[src/rtl/iob_reg_seq_pkg.sv]
// Shared definitions for the register-access sequencer: op codes, FSM states
// and the packed command word layout {op, addr, data, mask, strb}.
package iob_reg_seq_pkg;

   typedef enum logic [1:0] {
      OP_WRITE    = 2'd0,
      OP_READ     = 2'd1,
      OP_POLL     = 2'd2,
      OP_WAIT_IRQ = 2'd3
   } op_e;

   typedef enum logic [2:0] {
      ST_IDLE  = 3'd0,
      ST_ISSUE = 3'd1,
      ST_WAIT  = 3'd2,
      ST_RESP  = 3'd3,
      ST_IRQW  = 3'd4
   } state_e;

   localparam int OP_W = 2;

   // Field offsets of the command word; strobes occupy the least significant bits.
   function automatic int strb_lsb();
      return 0;
   endfunction

   function automatic int mask_lsb(input int data_w);
      return data_w / 8;
   endfunction

   function automatic int data_lsb(input int data_w);
      return data_w / 8 + data_w;
   endfunction

   function automatic int addr_lsb(input int data_w);
      return data_w / 8 + 2 * data_w;
   endfunction

   function automatic int op_lsb(input int addr_w, input int data_w);
      return addr_lsb(data_w) + addr_w;
   endfunction

   function automatic int cmd_w(input int addr_w, input int data_w);
      return OP_W + addr_w + 2 * data_w + data_w / 8;
   endfunction

endpackage

[src/rtl/iob_seq_fifo.sv]
// Synchronous command FIFO with first-word-fall-through output.
// full/empty are derived from registered pointers only.
module iob_seq_fifo #(
   parameter int W     = 8,
   parameter int DEPTH = 8
) (
   input  logic         clk_i,
   input  logic         arst_n_i,
   input  logic         push,
   input  logic [W-1:0] din,
   input  logic         pop,
   output logic [W-1:0] dout,
   output logic         full,
   output logic         empty
);

   localparam int AW = $clog2(DEPTH);

   logic [W-1:0] mem_q [DEPTH];
   logic [AW:0]  wr_ptr_q, wr_ptr_d;
   logic [AW:0]  rd_ptr_q, rd_ptr_d;
   logic         do_push, do_pop;

   // Extra pointer bit distinguishes full from empty when the indices match.
   assign full    = (wr_ptr_q[AW] != rd_ptr_q[AW]) && (wr_ptr_q[AW-1:0] == rd_ptr_q[AW-1:0]);
   assign empty   = (wr_ptr_q == rd_ptr_q);
   assign do_push = push & ~full;
   assign do_pop  = pop & ~empty;
   assign dout    = mem_q[rd_ptr_q[AW-1:0]];

   always_comb begin
      wr_ptr_d = wr_ptr_q;
      rd_ptr_d = rd_ptr_q;
      if (do_push) wr_ptr_d = wr_ptr_q + (AW+1)'(1);
      if (do_pop)  rd_ptr_d = rd_ptr_q + (AW+1)'(1);
   end

   always_ff @(posedge clk_i or negedge arst_n_i) begin
      if (!arst_n_i) begin
         wr_ptr_q <= '0;
         rd_ptr_q <= '0;
      end else begin
         wr_ptr_q <= wr_ptr_d;
         rd_ptr_q <= rd_ptr_d;
      end
   end

   always_ff @(posedge clk_i) begin
      if (do_push) mem_q[wr_ptr_q[AW-1:0]] <= din;
   end

endmodule

[src/rtl/iob_reg_seq.sv]
// Register-access sequencer: executes queued WRITE/READ/POLL/WAIT_IRQ commands
// as a valid/ready bus master and returns read/poll results on a response stream.
module iob_reg_seq
   import iob_reg_seq_pkg::*;
#(
   parameter int ADDR_W = 12,
   parameter int DATA_W = 32,
   parameter int DEPTH  = 8,
   parameter int POLL_W = 16
) (
   input  logic                clk_i,
   input  logic                arst_n_i,
   input  logic                cmd_valid_i,
   output logic                cmd_ready_o,
   input  logic [1:0]          cmd_op_i,
   input  logic [ADDR_W-1:0]   cmd_addr_i,
   input  logic [DATA_W-1:0]   cmd_data_i,
   input  logic [DATA_W-1:0]   cmd_mask_i,
   input  logic [DATA_W/8-1:0] cmd_strb_i,
   input  logic [POLL_W-1:0]   poll_max_i,
   output logic                rsp_valid_o,
   input  logic                rsp_ready_i,
   output logic [DATA_W-1:0]   rsp_data_o,
   output logic                rsp_err_o,
   output logic                valid_o,
   output logic [ADDR_W-1:0]   address_o,
   output logic [DATA_W-1:0]   wdata_o,
   output logic [DATA_W/8-1:0] wstrb_o,
   input  logic                ready_i,
   input  logic [DATA_W-1:0]   rdata_i,
   input  logic                irq_i,
   output logic                busy_o
);

   localparam int STRB_W    = DATA_W / 8;
   localparam int CMD_W     = cmd_w(ADDR_W, DATA_W);
   localparam int STRB_LSB  = strb_lsb();
   localparam int MASK_LSB  = mask_lsb(DATA_W);
   localparam int DATA_LSB  = data_lsb(DATA_W);
   localparam int ADDR_LSB  = addr_lsb(DATA_W);
   localparam int OP_LSB    = op_lsb(ADDR_W, DATA_W);

   function automatic logic [POLL_W-1:0] sat_inc(input logic [POLL_W-1:0] v);
      return (&v) ? v : v + POLL_W'(1);
   endfunction

   function automatic logic [POLL_W-1:0] limit_of(input logic [POLL_W-1:0] m);
      return (m == '0) ? POLL_W'(1) : m;
   endfunction

   logic [CMD_W-1:0]  fifo_din, fifo_dout;
   logic              fifo_push, fifo_pop, fifo_full, fifo_empty;
   op_e               fifo_op;

   state_e            state_q, state_d;
   op_e               op_q, op_d;
   logic [ADDR_W-1:0] addr_q, addr_d;
   logic [DATA_W-1:0] data_q, data_d;
   logic [DATA_W-1:0] mask_q, mask_d;
   logic [STRB_W-1:0] strb_q, strb_d;
   logic [POLL_W-1:0] cnt_q, cnt_d;
   logic [POLL_W-1:0] lim_q, lim_d;
   logic [DATA_W-1:0] rsp_data_q, rsp_data_d;
   logic              rsp_err_q, rsp_err_d;
   logic [POLL_W-1:0] cnt_inc;
   logic              poll_hit;

   assign fifo_din  = {cmd_op_i, cmd_addr_i, cmd_data_i, cmd_mask_i, cmd_strb_i};
   assign fifo_push = cmd_valid_i & ~fifo_full;
   assign fifo_op   = op_e'(fifo_dout[OP_LSB +: OP_W]);

   iob_seq_fifo #(
      .W     (CMD_W),
      .DEPTH (DEPTH)
   ) u_fifo (
      .clk_i    (clk_i),
      .arst_n_i (arst_n_i),
      .push     (fifo_push),
      .din      (fifo_din),
      .pop      (fifo_pop),
      .dout     (fifo_dout),
      .full     (fifo_full),
      .empty    (fifo_empty)
   );

   always_comb begin
      state_d    = state_q;
      op_d       = op_q;
      addr_d     = addr_q;
      data_d     = data_q;
      mask_d     = mask_q;
      strb_d     = strb_q;
      cnt_d      = cnt_q;
      lim_d      = lim_q;
      rsp_data_d = rsp_data_q;
      rsp_err_d  = rsp_err_q;
      fifo_pop   = 1'b0;
      cnt_inc    = sat_inc(cnt_q);
      poll_hit   = ((rdata_i & mask_q) == (data_q & mask_q));

      unique case (state_q)
         ST_IDLE: begin
            if (!fifo_empty) begin
               fifo_pop = 1'b1;
               op_d     = fifo_op;
               addr_d   = fifo_dout[ADDR_LSB +: ADDR_W];
               data_d   = fifo_dout[DATA_LSB +: DATA_W];
               mask_d   = fifo_dout[MASK_LSB +: DATA_W];
               strb_d   = fifo_dout[STRB_LSB +: STRB_W];
               cnt_d    = '0;
               lim_d    = limit_of(poll_max_i);
               state_d  = (fifo_op == OP_WAIT_IRQ) ? ST_IRQW : ST_ISSUE;
            end
         end
         // A zero-wait slave completes in ISSUE; otherwise the same completion runs in WAIT.
         ST_ISSUE, ST_WAIT: begin
            if (ready_i) begin
               case (op_q)
                  OP_READ: begin
                     rsp_data_d = rdata_i;
                     rsp_err_d  = 1'b0;
                     state_d    = ST_RESP;
                  end
                  OP_POLL: begin
                     rsp_data_d = rdata_i;
                     if (poll_hit) begin
                        rsp_err_d = 1'b0;
                        state_d   = ST_RESP;
                     end else if (cnt_inc == lim_q) begin
                        rsp_err_d = 1'b1;
                        state_d   = ST_RESP;
                     end else begin
                        cnt_d   = cnt_inc;
                        state_d = ST_ISSUE;
                     end
                  end
                  default: state_d = ST_IDLE;
               endcase
            end else begin
               state_d = ST_WAIT;
            end
         end
         ST_RESP: begin
            if (rsp_ready_i) state_d = ST_IDLE;
         end
         ST_IRQW: begin
            if (irq_i) begin
               rsp_data_d = '0;
               rsp_err_d  = 1'b0;
               state_d    = ST_RESP;
            end else if (cnt_inc == lim_q) begin
               rsp_data_d = '0;
               rsp_err_d  = 1'b1;
               state_d    = ST_RESP;
            end else begin
               cnt_d = cnt_inc;
            end
         end
         default: state_d = ST_IDLE;
      endcase
   end

   always_ff @(posedge clk_i or negedge arst_n_i) begin
      if (!arst_n_i) begin
         state_q    <= ST_IDLE;
         op_q       <= OP_WRITE;
         addr_q     <= '0;
         data_q     <= '0;
         mask_q     <= '0;
         strb_q     <= '0;
         cnt_q      <= '0;
         lim_q      <= '0;
         rsp_data_q <= '0;
         rsp_err_q  <= 1'b0;
      end else begin
         state_q    <= state_d;
         op_q       <= op_d;
         addr_q     <= addr_d;
         data_q     <= data_d;
         mask_q     <= mask_d;
         strb_q     <= strb_d;
         cnt_q      <= cnt_d;
         lim_q      <= lim_d;
         rsp_data_q <= rsp_data_d;
         rsp_err_q  <= rsp_err_d;
      end
   end

   assign cmd_ready_o = ~fifo_full;
   assign valid_o     = (state_q == ST_ISSUE);
   assign address_o   = addr_q;
   assign wdata_o     = data_q;
   assign wstrb_o     = (state_q == ST_ISSUE && op_q == OP_WRITE) ? strb_q : '0;
   assign rsp_valid_o = (state_q == ST_RESP);
   assign rsp_data_o  = rsp_data_q;
   assign rsp_err_o   = rsp_err_q;
   assign busy_o      = ~fifo_empty | (state_q != ST_IDLE);

endmodule

[config.mk]
export PLATFORM = asap7
export DESIGN_NAME = iob_reg_seq
export DESIGN_NICKNAME = d
export VERILOG_FILES = /design/src/rtl/iob_reg_seq_pkg.sv /design/src/rtl/iob_seq_fifo.sv /design/src/rtl/iob_reg_seq.sv
export SDC_FILE = /design/constraint.sdc
export NUM_CORES = 1
export LEC_CHECK = 0
export CORE_UTILIZATION = 50
export CORNER = WC
export CTS_BUF_LIST = BUFx16f_ASAP7_75t_R
export DETAILED_ROUTE_END_ITERATION = 10
export DONT_BUFFER_PORTS = 1
export PLACE_DENSITY = 0.7
export SKIP_CTS_REPAIR_TIMING = 1
export SYNTH_ARGS = -nofsm -noshare
export SYNTH_HDL_FRONTEND = slang
export SYNTH_SLANG_ARGS = --single-unit
export TNS_END_PERCENT = 50
[constraint.sdc]
# times in ps, capacitances in fF
create_clock -name clk_i -period 580 [get_ports clk_i]
set_input_delay 29 -clock clk_i [delete_from_list [all_inputs] [get_ports clk_i]]
set_output_delay 29 -clock clk_i [all_outputs]
set_load 1 [all_outputs]
==> summary.md, run 1 <==
| Metric | Value |
|---|---|
| Final Cell Area | 624 um2 |
| Power density cells | 12200 mW/mm2 |
| Number of nets in the layout | 5019 |
| CTS Sinks | 814 |
| H-tree depth reported by CTS | 2 |
| Std-Cell Core Area | 0.00110 mm2 |
| Die Outline Area | 0.00125 mm2 |
| Worst slack on hold paths | 3.92 ps |
| Fraction of power spent switching nets | 34.8% |
| Commonest register cell after synthesis | DFFHQNx1 |
| Final cycle utilization of the critical path | 110% |
| Final Worst Setup Slack | -58.5 ps |
| Sequential element share of the synthesized area | 45.2% |
| Category of the worst setup path capture point | register |
| Initial standard-cell utilization of the core | 50.3% |
| Footprint of the flip-flops and latches | 251 um2 |
| Share of the synthesized area in the top cell type | 34.4% |
| Area added between synthesis and finish | 12.4% |
| Kind of path behind the tightest hold check | in -> async |
| Standard cell area after detailed placement | 571 um2 |
| Setup total negative slack | -2372 ps |
| Cell taking the most area after synthesis | DFFHQNx1 |
| GRT overflow | 0 |
| Max-cap viol count | 0 |
| Static leakage | 6850 nW |
| Number of violations reported at the end of detailed-routing iteration 0 | 1003 |
| Floorplan die height | 35.3 um |
| CTS tree | built |
| Largest fanout of any net on the critical path | 10 |
| Maximum achievable frequency | 1570 MHz |
| Antenna diode instance count | 0 |
| Total iterations of the first detailed-routing run | 4 |
| Switching Power | 2.66 mW |
| Total number of vias | 38806 |
| Clk slew on worst S/H paths | 22 ps |
| Largest net degree at the start of global routing | 159 |
| Number of buffers inserted during clock tree synthesis | 46 |
| Post-detailed-placement half-perimeter wirelength | 8280 um |
| Synthesized instance count | 4322 |
| Wire length of the first global-routing pass | 18100 um |
| Chip width | 35.3 um |
| Overall routed net length | 12700 um |
| Total internal power | 4.98 mW |
| Setup Skew | 13.9 ps |
| Max-slew headroom at the worst pin | -39.2% |
| Final number of setup-violating endpoints | 52 |
| Synthesized area divided by synthesized cell count | 0.129 um2 |
| Failing checks | max-slew violations, negative setup slack |
| Warnings from Yosys | 1 |
| Count of fill cells added during filler insertion | 5679 |
| Port buffer count | 0 |
| Critical path start-end classification | reg -> reg |
| Number of global-route vias before repair | 31962 |
| Startpoint class of the critical path | register |
| Share of synthesized flip-flops with an asynchronous set or reset | 19.4% |
| Total count of max-transition violations in the final report | 121 |
| Total area of multi-input combinational cells | 261 um2 |
| Run status | finished, violations left |
| GPL Wtd Cong | 0.584 |
| Share of layout cells above drive strength 1 | 26.4% |
| Setup repair after global routing missed its margin | yes |
| Max IR drop VDD | 0.00502 V |
| Maximum count of clock buffers along a single path | 3 |
| Worst slew pin tran | 446 ps |
| Min Tclk post-route | 638 ps |
| Detailed-route DRC error count | 0 |
| Drt via density | 7.42 |
| CTS root buffer | BUFx16f |
| Fraction of power consumed by combinational cells | 48.2% |
| Wirelength per Cell | 2.42 um |
| Overall Power | 7.65 mW |
| Netlist Area Pre-Place | 556 um2 |
| Number of distinct library cells after synthesis | 40 |
| Worst EP required | 661 ps |
| Clock latency reported for the late side of the worst-skew pair | 120 ps |
| Number of primary I/O pins | 221 |
| Number of hold violations in the final report | 0 |
| Standard-cell row count | 123 |
| Cells taking the most area after synthesis | DFFHQNx1 34%, AO21x1 13%, NOR2x1 11% |
| Share of power burned in registers | 39.5% |
| DRT antenna net count | 0 |
| Critical Path AT | 719 ps |
| Power share of the clock group | 12.3% |
| Flops & latches, synth | 814 |
| Global routing usage summed across all routing layers | 11.3% |
-- metal layers --
layer	track usage (%)	wire length (um)
M7	0	0
M4	3.13	1410
M3	22.5	6160
M2	27.0	4810
M6	0	0
M5	2.57	283
-- stage by stage --
stage,cells,util [%],setup slack [ps]
finish,5228,56.5,-58.5
CTS,4771,53.3,-58.1
floorplan,4479,-,-74.6
global placement,4686,51.7,-50.3
detailed placement,4686,51.7,-51.8
global route,5228,56.5,-63.9
-- power by group through the flow --
stage	Clock (mW)	Sequential, mW	Combinational [mW]
finish	0.941	3.02	3.68
global route	0.985	3.06	3.87
CTS	0.947	3.02	3.53
detailed placement	0	3.06	3.51
global placement	0	3.06	3.48
floorplan	0	3.01	3.10
-- critical path, cell delays in order (launching register included) --
cell and delay, ps:
DFFASRHQNx1 93, OR4x1 84, BUFx3 40, OR4x1 59, XNOR2x2 46, AND2x4 29, XNOR2x2 52, AND5x2 52
AO21x2 65, BUFx6f 43, OAI21x1 25
-- layout make-up --
cell class / instances / area share [%]
Clock inverter: 35 / 0.399
Tap cell: 308 / 1.44
Sequential cell: 814 / 40.2
Clock buffer: 50 / 2.57
Multi-Input combinational cell: 2734 / 41.9
Timing Repair Buffer: 685 / 9.27
Inverter: 444 / 3.13
Tie cell: 158 / 1.11
-- Yosys cell counts, types with 2 or more instances --
cell type	count
NAND3x1	3
AND3x1	73
AO32x1	7
DFFHQNx1	656
AND2x2	26
OR4x1	17
AO22x1	21
OR3x1	145
OA21x2	42
NAND2x1	338
BUFx6f	5
AOI211x1	4
BUFx4f	3
DFFASRHQNx1	158
OA22x2	2
AO221x1	6
XOR2x2	7
AOI21x1	3
XNOR2x2	55
AND4x1	11
BUFx3	5
AND5x1	3
AO31x2	2
OR5x1	7
AO211x2	2
NOR2x1	686
OR2x2	44
INVx1	444
AND5x2	2
OAI21x1	77
BUFx2	316
AO21x1	812
OA211x2	333
-- flip-flops by register name (all words and copies together), names as in the netlist --
signal,flops
u_fifo.mem_q,656
mask_q,32
rsp_data_o,32
wdata_o,32
cnt_q,16
lim_q,16
address_o,12
strb_q,4
u_fifo.rd_ptr_q,4
u_fifo.wr_ptr_q,4
state_q,3
op_q,2
rsp_err_o,1
-- kinds of logic after synthesis --
group                      share of synthesized area, %
and+or+nand+nor                                    21.6
AOI/OAI and AO/OA                                  23.4
DFF                                                45.2
buffers and inverters                              7.91
xor gates and xnor gates                           1.79
adders and majority gates                        0.0236
other                                           0.00787
-- cell usage in the layout, fill, tap and decap left out, types with 23 or more instances in the layout --
cell           n
NAND2x1      337
BUFx3         42
OR3x1        144
TIEHIx1      158
BUFx6f        77
OAI21x1       77
DFFASRHQNx1  158
DFFHQNx1     656
INVx1        451
AND2x2        23
XNOR2x2       55
BUFx16f       50
AND3x1        65
OA211x2      333
BUFx2        536
OA21x2        42
NOR2x1       684
AO21x1       810
OR2x2         43
-- final timing paths --
kind	slack [ps]	start	endpoint	depth (start not counted)
worst max-delay path	-58	cnt_q[4]	rsp_data_o[22]	10
worst min-delay path	4	arst_n_i	rsp_data_o[4]	3
worst max register to register	-58	cnt_q[4]	rsp_data_o[22]	10
worst min register to register	88	rsp_data_o[2]	rsp_data_o[2]	1
max in group asynchronous	394	arst_n_i	lim_q[12]	4
min in group clk_i	8	ready_i	cnt_q[15]	4
Note: power is estimated with default switching activity, not from simulation.
==> run 2: changes to the inputs <==
--- a/config.mk
+++ b/config.mk
@@ -5,12 +5,14 @@
 export SDC_FILE = /design/constraint.sdc
 export NUM_CORES = 1
 export LEC_CHECK = 0
+export ABC_AREA = 1
+export CORE_MARGIN = 1
 export CORE_UTILIZATION = 50
 export CORNER = WC
 export CTS_BUF_LIST = BUFx16f_ASAP7_75t_R
 export DETAILED_ROUTE_END_ITERATION = 10
 export DONT_BUFFER_PORTS = 1
-export PLACE_DENSITY = 0.7
+export PLACE_DENSITY = 0.68
 export SKIP_CTS_REPAIR_TIMING = 1
 export SYNTH_ARGS = -nofsm -noshare
 export SYNTH_HDL_FRONTEND = slang
==> constraint.sdc (replaced) <==
# times in ps, capacitances in fF
create_clock -name clk_i -period 627 [get_ports clk_i]
set_input_delay 31.35 -clock clk_i [delete_from_list [all_inputs] [get_ports clk_i]]
set_output_delay 31.35 -clock clk_i [all_outputs]
set_load 1 [all_outputs]
==> run 2 against run 1 <==
  * The run ends with negative hold slack, max-slew violations unresolved
  * Utilization rose by 0.21 points
  * Largest power group unchanged
  * Sequential power fell by 8.9%
  * Count of clock-buffer cells in the layout rose by 1
  * Sequential cell count did not move
  * Largest cell class is now sequential cells
  * First-iteration DRC count fell by 0.20%
  * Synthesized cell count fell by 7.0%
  * Sequential share of layout area rose by 1.2 points
  * Combinational power fell by 15%
  * Via count fell by 1.6%
  * Clock power fell by 5.5%
  * Worst setup slack improved by 74 ps
==> summary.md, run 2 <==
| Metric | Value |
|---|---|
| Most frequent cells in the layout | 1040 x AO21x1, 667 x NOR2x1, 656 x DFFHQNx1, 621 x BUFx2, 281 x INVx1 |
| Worst EP required | 726 ps (+65 ps) |
| Min Tclk post-route | 611 ps (-27.2 ps) |
| Failing checks | negative hold slack, max-slew violations |
| Antenna diode instance count | 0 (unchanged) |
| Initial standard-cell utilization of the core | 50.2% (-0.13 points) |
| Wire length of the first global-routing pass | 18000 um (-0.21%) |
| Count of fill cells added during filler insertion | 5384 (-5.2%) |
| Maximum achievable frequency | 1640 MHz (+4.4%) |
| Critical register-to-register path startpoint | cnt_q[7] |
| H-tree depth reported by CTS | 2 (unchanged) |
| Final Cell Area | 607 um2 (-2.9%) |
| Worst slew pin tran | 542 ps (+96.8 ps) |
| Maximum count of clock buffers along a single path | 3 (unchanged) |
| Number of hold violations in the final report | 1 (+1) |
| CTS tree | built |
| Setup repair after global routing missed its margin | yes |
| Register-to-register setup slack | 16 ps (+74 ps) |
| Die Outline Area | 0.00121 mm2 (-3.3%) |
| Number of violations reported at the end of detailed-routing iteration 0 | 1001 (-0.20%) |
| Worst slack on hold paths | -6.41 ps (-10.3 ps) |
| Length in cells of the worst reg-to-reg path | 15 (+5) |
| Flops & latches, synth | 814 (unchanged) |
| Cells taking the most area after synthesis | DFFHQNx1 36%, AO21x1 17%, DFFASRHQNx1 11% |
| Overall Power | 6.79 mW (-11%) |
| Final cycle utilization of the critical path | 97.5% (-13 points) |
| Critical Path AT | 710 ps (-9 ps) |
| Power density cells | 11200 mW/mm2 (-8.7%) |
| Area added between synthesis and finish | 13.1% |
| Setup total negative slack | 0 ps (+2372 ps) |
| Startpoint class of the critical path | register |
| DRT antenna net count | 0 (unchanged) |
| Std-Cell Core Area | 0.00107 mm2 (-3.2%) |
| Sequential element share of the synthesized area | 46.8% (+1.6 points) |
| Number of global-route vias before repair | 30888 (-3.4%) |
| Number of distinct library cells after synthesis | 32 (-20%) |
| Total iterations of the first detailed-routing run | 5 (+1) |
| Destination of the worst register-to-register timing path | rsp_data_o[18] |
| Number of buffers inserted during clock tree synthesis | 46 (unchanged) |
| Share of the synthesized area in the top cell type | 35.7% (+1.2 points) |
| CTS root buffer | BUFx16f |
| Critical path start-end classification | reg -> reg |
| Number of nets in the layout | 4776 (-4.8%) |
| Netlist Area Pre-Place | 537 um2 (-3.5%) |
| Share of the core filled with cells in the final layout | 56.7% (+0.21 points) |
| Synthesized area divided by synthesized cell count | 0.133 um2 (+3.8%) |
| Max IR drop VDD | 0.00652 V (+30%) |
| Setup Skew | 13.6 ps (-0.316 ps) |
| Max-cap viol count | 0 (unchanged) |
| Run status | finished, violations left |
| Most common cell after layout, fill and taps aside | AO21x1 |
| Number of primary I/O pins | 221 (unchanged) |
| Overall routed net length | 12800 um (+1.2%) |
| Global routing usage summed across all routing layers | 11.8% (+0.55 points) |
| Total count of max-transition violations in the final report | 135 (+12%) |
| Cell taking the most area after synthesis | DFFHQNx1 |
| Final number of setup-violating endpoints | 0 (-100%) |
| Largest fanout of any net on the critical path | 18 (+8) |
| Share of layout cells above drive strength 1 | 25.1% (-1.3 points) |
| Kind of path behind the tightest hold check | in -> async |
| Cell Count Post-Placement | 4327 (-7.7%) |
| Final standard cell count with taps included and fillers excluded | 4980 (-4.7%) |
| Synthesized instance count | 4021 (-7.0%) |
| Max-slew headroom at the worst pin | -69.5% (-30 points) |
| Top post-synthesis cells by count | 1040 x AO21x1, 668 x NOR2x1, 656 x DFFHQNx1, 288 x BUFx2, 281 x INVx1 |
| Commonest register cell after synthesis | DFFHQNx1 |
| Post-place setup slack | 4.06 ps (+55.8 ps) |
| Final Worst Setup Slack | 15.7 ps (+74.2 ps) |
| Floorplan die height | 34.8 um (-1.7%) |
| Static leakage | 6490 nW (-5.3%) |
| GRT overflow | 0 (unchanged) |
| Clk slew on worst S/H paths | 23 ps (about the same) |
| Chip width | 34.8 um (-1.7%) |
| Total number of vias | 38178 (-1.6%) |
| Standard cell area after detailed placement | 545 um2 (-4.5%) |
| Wirelength per Cell | 2.57 um (+6.2%) |
| Category of the worst setup path capture point | register |
| CTS Sinks | 814 (unchanged) |
| Drt via density | 7.67 (+3.3%) |
| Share of synthesized flip-flops with an asynchronous set or reset | 19.4% (unchanged) |
| Detailed-route DRC error count | 0 (unchanged) |
| Most frequent cell after synthesis | AO21x1 |
| Post-detailed-placement half-perimeter wirelength | 8050 um (-2.8%) |
| Standard-cell row count | 121 (-1.6%) |
| Clock latency reported for the late side of the worst-skew pair | 118 ps (-2 ps) |
| Flip-flop count of the largest register, all copies and words added | 656 (unchanged) |
| Largest net degree at the start of global routing | 159 (unchanged) |
| Port buffer count | 0 (unchanged) |
| Warnings from Yosys | 1 (unchanged) |
| GPL Wtd Cong | 0.566 (-3.0%) |
-- run 2: cell count changes after synthesis, moves of 72 or more --
cell and delta:
OR3x1 -72, OA211x2 -207, AO21x1 +228, NAND2x1 -248, OA21x2 +114, OAI21x1 +92, INVx1 -163
-- run 2: layer usage --
layer,vias to the layer above,GRT usage (%),wire (um)
M5,12,2.12,197
M4,173,3.73,1440
M6,0,0,1
M2,21088,28.8,5040
M1,14625,-,-
M7,-,0,0
M3,2280,23.4,6130
-- run 2: worst max-delay path by stage --
stage,from,end
5_1_grt,cnt_q[0],cnt_q[11]
4_1_cts,cnt_q[0],rsp_data_o[17]
3_3_place_gp,cnt_q[6],rsp_data_o[17]
3_5_place_dp,cnt_q[0],rsp_data_o[17]
6_report,cnt_q[7],rsp_data_o[18]
2_1_floorplan,cnt_q[0],rsp_data_o[13]
-- run 2: kinds of logic after synthesis --
logic type,count (synthesis),synth area share [%]
xor gates and xnor gates,29,0.867
buffers and inverters,581,6.47
AOI/OAI and AO/OA,1601,29.1
DFF,814,46.8
other,1,0.00815
and+or+nand+nor,995,16.8
-- run 2: worst max-delay path, cell delays in order, from the launching register on --
cell,delay [ps]
DFFASRHQNx1,97
BUFx2,42
NOR2x1,30
AND2x2,41
INVx1,15
NOR2x1,29
AOI21x1,30
XOR2x2,56
AOI21x1,16
NAND2x1,27
NOR2x1,26
AOI21x1,51
INVx2,33
NAND2x2,34
BUFx12f,41
OAI21x1,18
-- run 2: power breakdown --
group	switching, mW	total [mW]	internal, mW	leakage [nW]
Combinational	1.53	3.14	1.61	3720
Clock	0.436	0.889	0.453	398
Sequential	0.426	2.75	2.33	2370
-- run 2: layout make-up --
| type | count | area (um2) | area share, % |
|---|---|---|---|
| multi-input combinational | 2625 | 251 | 41.4 |
| inverter | 282 | 12.6 | 2.07 |
| clock inverter | 34 | 2.90 | 0.478 |
| tie | 158 | 6.91 | 1.14 |
| tap | 303 | 8.84 | 1.46 |
| timing repair buffer | 713 | 56.9 | 9.38 |
| sequential | 814 | 251 | 41.4 |
| clock buffer | 51 | 16.4 | 2.70 |
==> run 3: changes to the inputs <==
--- a/config.mk
+++ b/config.mk
@@ -12,6 +12,7 @@
 export CTS_BUF_LIST = BUFx16f_ASAP7_75t_R
 export DETAILED_ROUTE_END_ITERATION = 10
 export DONT_BUFFER_PORTS = 1
+export MAX_ROUTING_LAYER = M5
 export PLACE_DENSITY = 0.68
 export SKIP_CTS_REPAIR_TIMING = 1
 export SYNTH_ARGS = -nofsm -noshare
==> constraint.sdc (replaced) <==
# times in ps, capacitances in fF
create_clock -name clk_i -period 601 [get_ports clk_i]
set_input_delay 30.05 -clock clk_i [delete_from_list [all_inputs] [get_ports clk_i]]
set_output_delay 30.05 -clock clk_i [all_outputs]
set_load 1 [all_outputs]
==> run 3 against run 2 <==
  * The run ends with negative setup slack unresolved
  * Utilization increased by 0.38 points
  * Worst setup slack got worse by 23 ps
  * Via count increased by 0.69%
  * Non-clock buffer count increased by 36
  * Die area unchanged
  * Final area increased by 0.68%
  * Clock power increased by 4.4%
  * Largest cell class is now multi-input gates
==> summary.md, run 3 (synthesized netlist as in run 2, its figures left out) <==
| Metric | Value |
|---|---|
| Floorplan die height | 34.8 um (unchanged) |
| Worst EP required | 681 ps (-45 ps) |
| Drt via density | 7.66 (about the same) |
| GPL Wtd Cong | 0.614 (+8.4%) |
| Maximum count of clock buffers along a single path | 3 (unchanged) |
| Fraction of power spent switching nets | 35.0% (-0.16 points) |
| DRT antenna net count | 0 (unchanged) |
| Critical register-to-register path startpoint | cnt_q[0] |
| Destination of the worst register-to-register timing path | rsp_data_o[20] |
| Fraction of power consumed by combinational cells | 46.4% (about the same) |
| Final cycle utilization of the critical path | 101% (+3.7 points) |
| Final standard cell count with taps included and fillers excluded | 5018 (+0.76%) |
| Switching Power | 2.48 mW (+4.0%) |
| Post-place setup slack | -15.3 ps (-19.3 ps) |
| Number of hold violations in the final report | 0 (-1) |
| GRT overflow | 0 (unchanged) |
| M3 wire length | 6110 um (-0.28%) |
| Cell Count Post-Placement | 4367 (+0.92%) |
| Critical Path AT | 688 ps (-22 ps) |
| Number of cells on the worst hold path | 4 |
| Chip width | 34.8 um (unchanged) |
| Largest fanout of any net on the critical path | 6 (-12) |
| Worst slack on hold paths | 3.84 ps (+10.3 ps) |
| Detailed-route DRC error count | 0 (unchanged) |
| Die Outline Area | 0.00121 mm2 (unchanged) |
| Number of primary I/O pins | 221 (unchanged) |
| Largest net degree at the start of global routing | 159 (unchanged) |
| Std-Cell Core Area | 0.00107 mm2 (unchanged) |
| Max-slew headroom at the worst pin | 27.9% (+97 points) |
| Power share of the clock group | 13.1% (about the same) |
| Setup Skew | 14.4 ps (+0.730 ps) |
| Kind of path behind the tightest hold check | in -> reg |
| Share of power burned in registers | 40.5% (about the same) |
| Length in cells of the worst reg-to-reg path | 16 (+1) |
| Max-cap viol count | 0 (unchanged) |
| Hold Startpoint | cmd_data_i[21] |
| Setup total negative slack | -47.5 ps (-47.5 ps) |
| Wire length of the first global-routing pass | 17900 um (-1.0%) |
| Number of buffers inserted during clock tree synthesis | 46 (unchanged) |
| Critical path origin | cnt_q[0] |
| Total iterations of the first detailed-routing run | 4 (-1) |
| Run status | finished, violations left |
| Worst slew pin tran | 231 ps (-312 ps) |
| Total count of max-transition violations in the final report | 0 (-100%) |
| Port buffer count | 0 (unchanged) |
| Number of violations reported at the end of detailed-routing iteration 0 | 881 (-12%) |
| Static leakage | 6610 nW (+1.8%) |
| Register-to-register setup slack | -7 ps (-23 ps) |
| Share of layout cells above drive strength 1 | 25.7% (+0.60 points) |
| Overall Power | 7.09 mW (+4.5%) |
| Failing checks | negative setup slack |
| Power density cells | 11600 mW/mm2 (+3.8%) |
| Most common cell after layout, fill and taps aside | AO21x1 |
| Clock latency reported for the late side of the worst-skew pair | 119 ps (about the same) |
| Total internal power | 4.60 mW (+4.8%) |
| Antenna diode instance count | 0 (unchanged) |
| Setup repair after global routing missed its margin | yes |
| Total number of vias | 38443 (+0.69%) |
| Min Tclk post-route | 608 ps (-3.20 ps) |
| Final number of setup-violating endpoints | 18 (+18) |
| Startpoint class of the critical path | register |
| Post-detailed-placement half-perimeter wirelength | 8090 um (+0.59%) |
| Most frequent cells in the layout | 1040 x AO21x1, 664 x NOR2x1, 656 x DFFHQNx1, 639 x BUFx2, 284 x INVx1 |
| M2 WL | 5040 um (about the same) |
| Global routing usage summed across all routing layers | 15.2% (+3.4 points) |
| Category of the worst setup path capture point | register |
| Number of global-route vias before repair | 30678 (-0.68%) |
| Maximum achievable frequency | 1640 MHz (+0.53%) |
| CTS tree | built |
| Critical path start-end classification | reg -> reg |
| H-tree depth reported by CTS | 2 (unchanged) |
| Final Worst Setup Slack | -7.14 ps (-22.8 ps) |
| CTS root buffer | BUFx16f |
| Wirelength per Cell | 2.55 um (-0.79%) |
| Count of fill cells added during filler insertion | 5438 (+1.0%) |
| Area added between synthesis and finish | 13.8% |
| Max IR drop VDD | 0.00791 V (+21%) |
| Flip-flop count of the largest register, all copies and words added | 656 (unchanged) |
| Number of nets in the layout | 4813 (+0.77%) |
| CTS Sinks | 814 (unchanged) |
| Endpoint, Worst Hold | u_fifo.mem_q[7][57] |
| M4 WL post-DR | 1480 um (+2.9%) |
| Overall routed net length | 12800 um (about the same) |
| Standard-cell row count | 121 (unchanged) |
| Initial standard-cell utilization of the core | 50.2% (unchanged) |
| Clk slew on worst S/H paths | 26 ps (+3 ps) |
[run 3: cell types whose count changed in the layout (fill, tap and decap cells not counted), sizes merged]
| cell | change |
|---|---|
| BUF | +37 |
| CKINVDC | -1 |
| INV | +1 |
| NAND2 | +1 |
[run 3: through the flow]
step,cell area [um2],util (%)
global placement,548,51.3
floorplan,544,-
detailed placement,548,51.3
global route,611,57.1
CTS,568,53.1
finish,611,57.1
[run 3: how the worst max path moves through the flow]
stage | cells past startpoint | slack (ps) | endpoint
2_1_floorplan | 14 | -54 | rsp_data_o[13]
4_1_cts | 13 | -26 | rsp_data_o[27]
6_report | 16 | -7 | rsp_data_o[20]
5_1_grt | 16 | -29 | rsp_data_o[20]
3_5_place_dp | 13 | -15 | rsp_data_o[27]
3_3_place_gp | 13 | -10 | rsp_data_o[17]
[run 3: routing by layer]
layer	up-vias	global-route usage, %	part of all wire, %
M1	14701	-	-
M2	21290	29.2	39
M3	2264	22.5	48
M4	188	3.96	12
M5	0	1.76	1.4
M6	0	-	0
M7	-	-	0
[run 3: critical path: stages, from the launching register on]
cell and delay [ps]:
DFFASRHQNx1 108, NOR2x2 31, NAND2x2 25, NOR2x2 36
BUFx6f 39, NOR2x2 15, OAI21x1 26, XNOR2x2 60
NOR2x1 18, NAND2x1 18, NOR2x1 24, AOI21x1 23
BUFx6f 35, INVx4 15, NAND2x2 24, BUFx4f 45
OAI21x1 22
[run 3: layout make-up]
cell class	instances	area [um2]	share of cell area, %
flip-flops and latches	814	251	41.1
tie cells	158	6.91	1.13
well taps	303	8.84	1.45
clock buffers	52	16.7	2.73
clock inverters	34	2.41	0.394
multi-input cells	2626	251	41.2
repair buffers	749	60.7	9.94
inverters	282	12.6	2.06
[run 3: power by group through the flow]
stage	clock network (mW)	logic, mW	registers, mW
2_1_floorplan	0	2.73	2.84
3_3_place_gp	0	3.08	2.91
3_5_place_dp	0	3.10	2.91
4_1_cts	0.932	3.11	2.87
5_1_grt	0.967	3.44	2.91
6_report	0.928	3.29	2.87
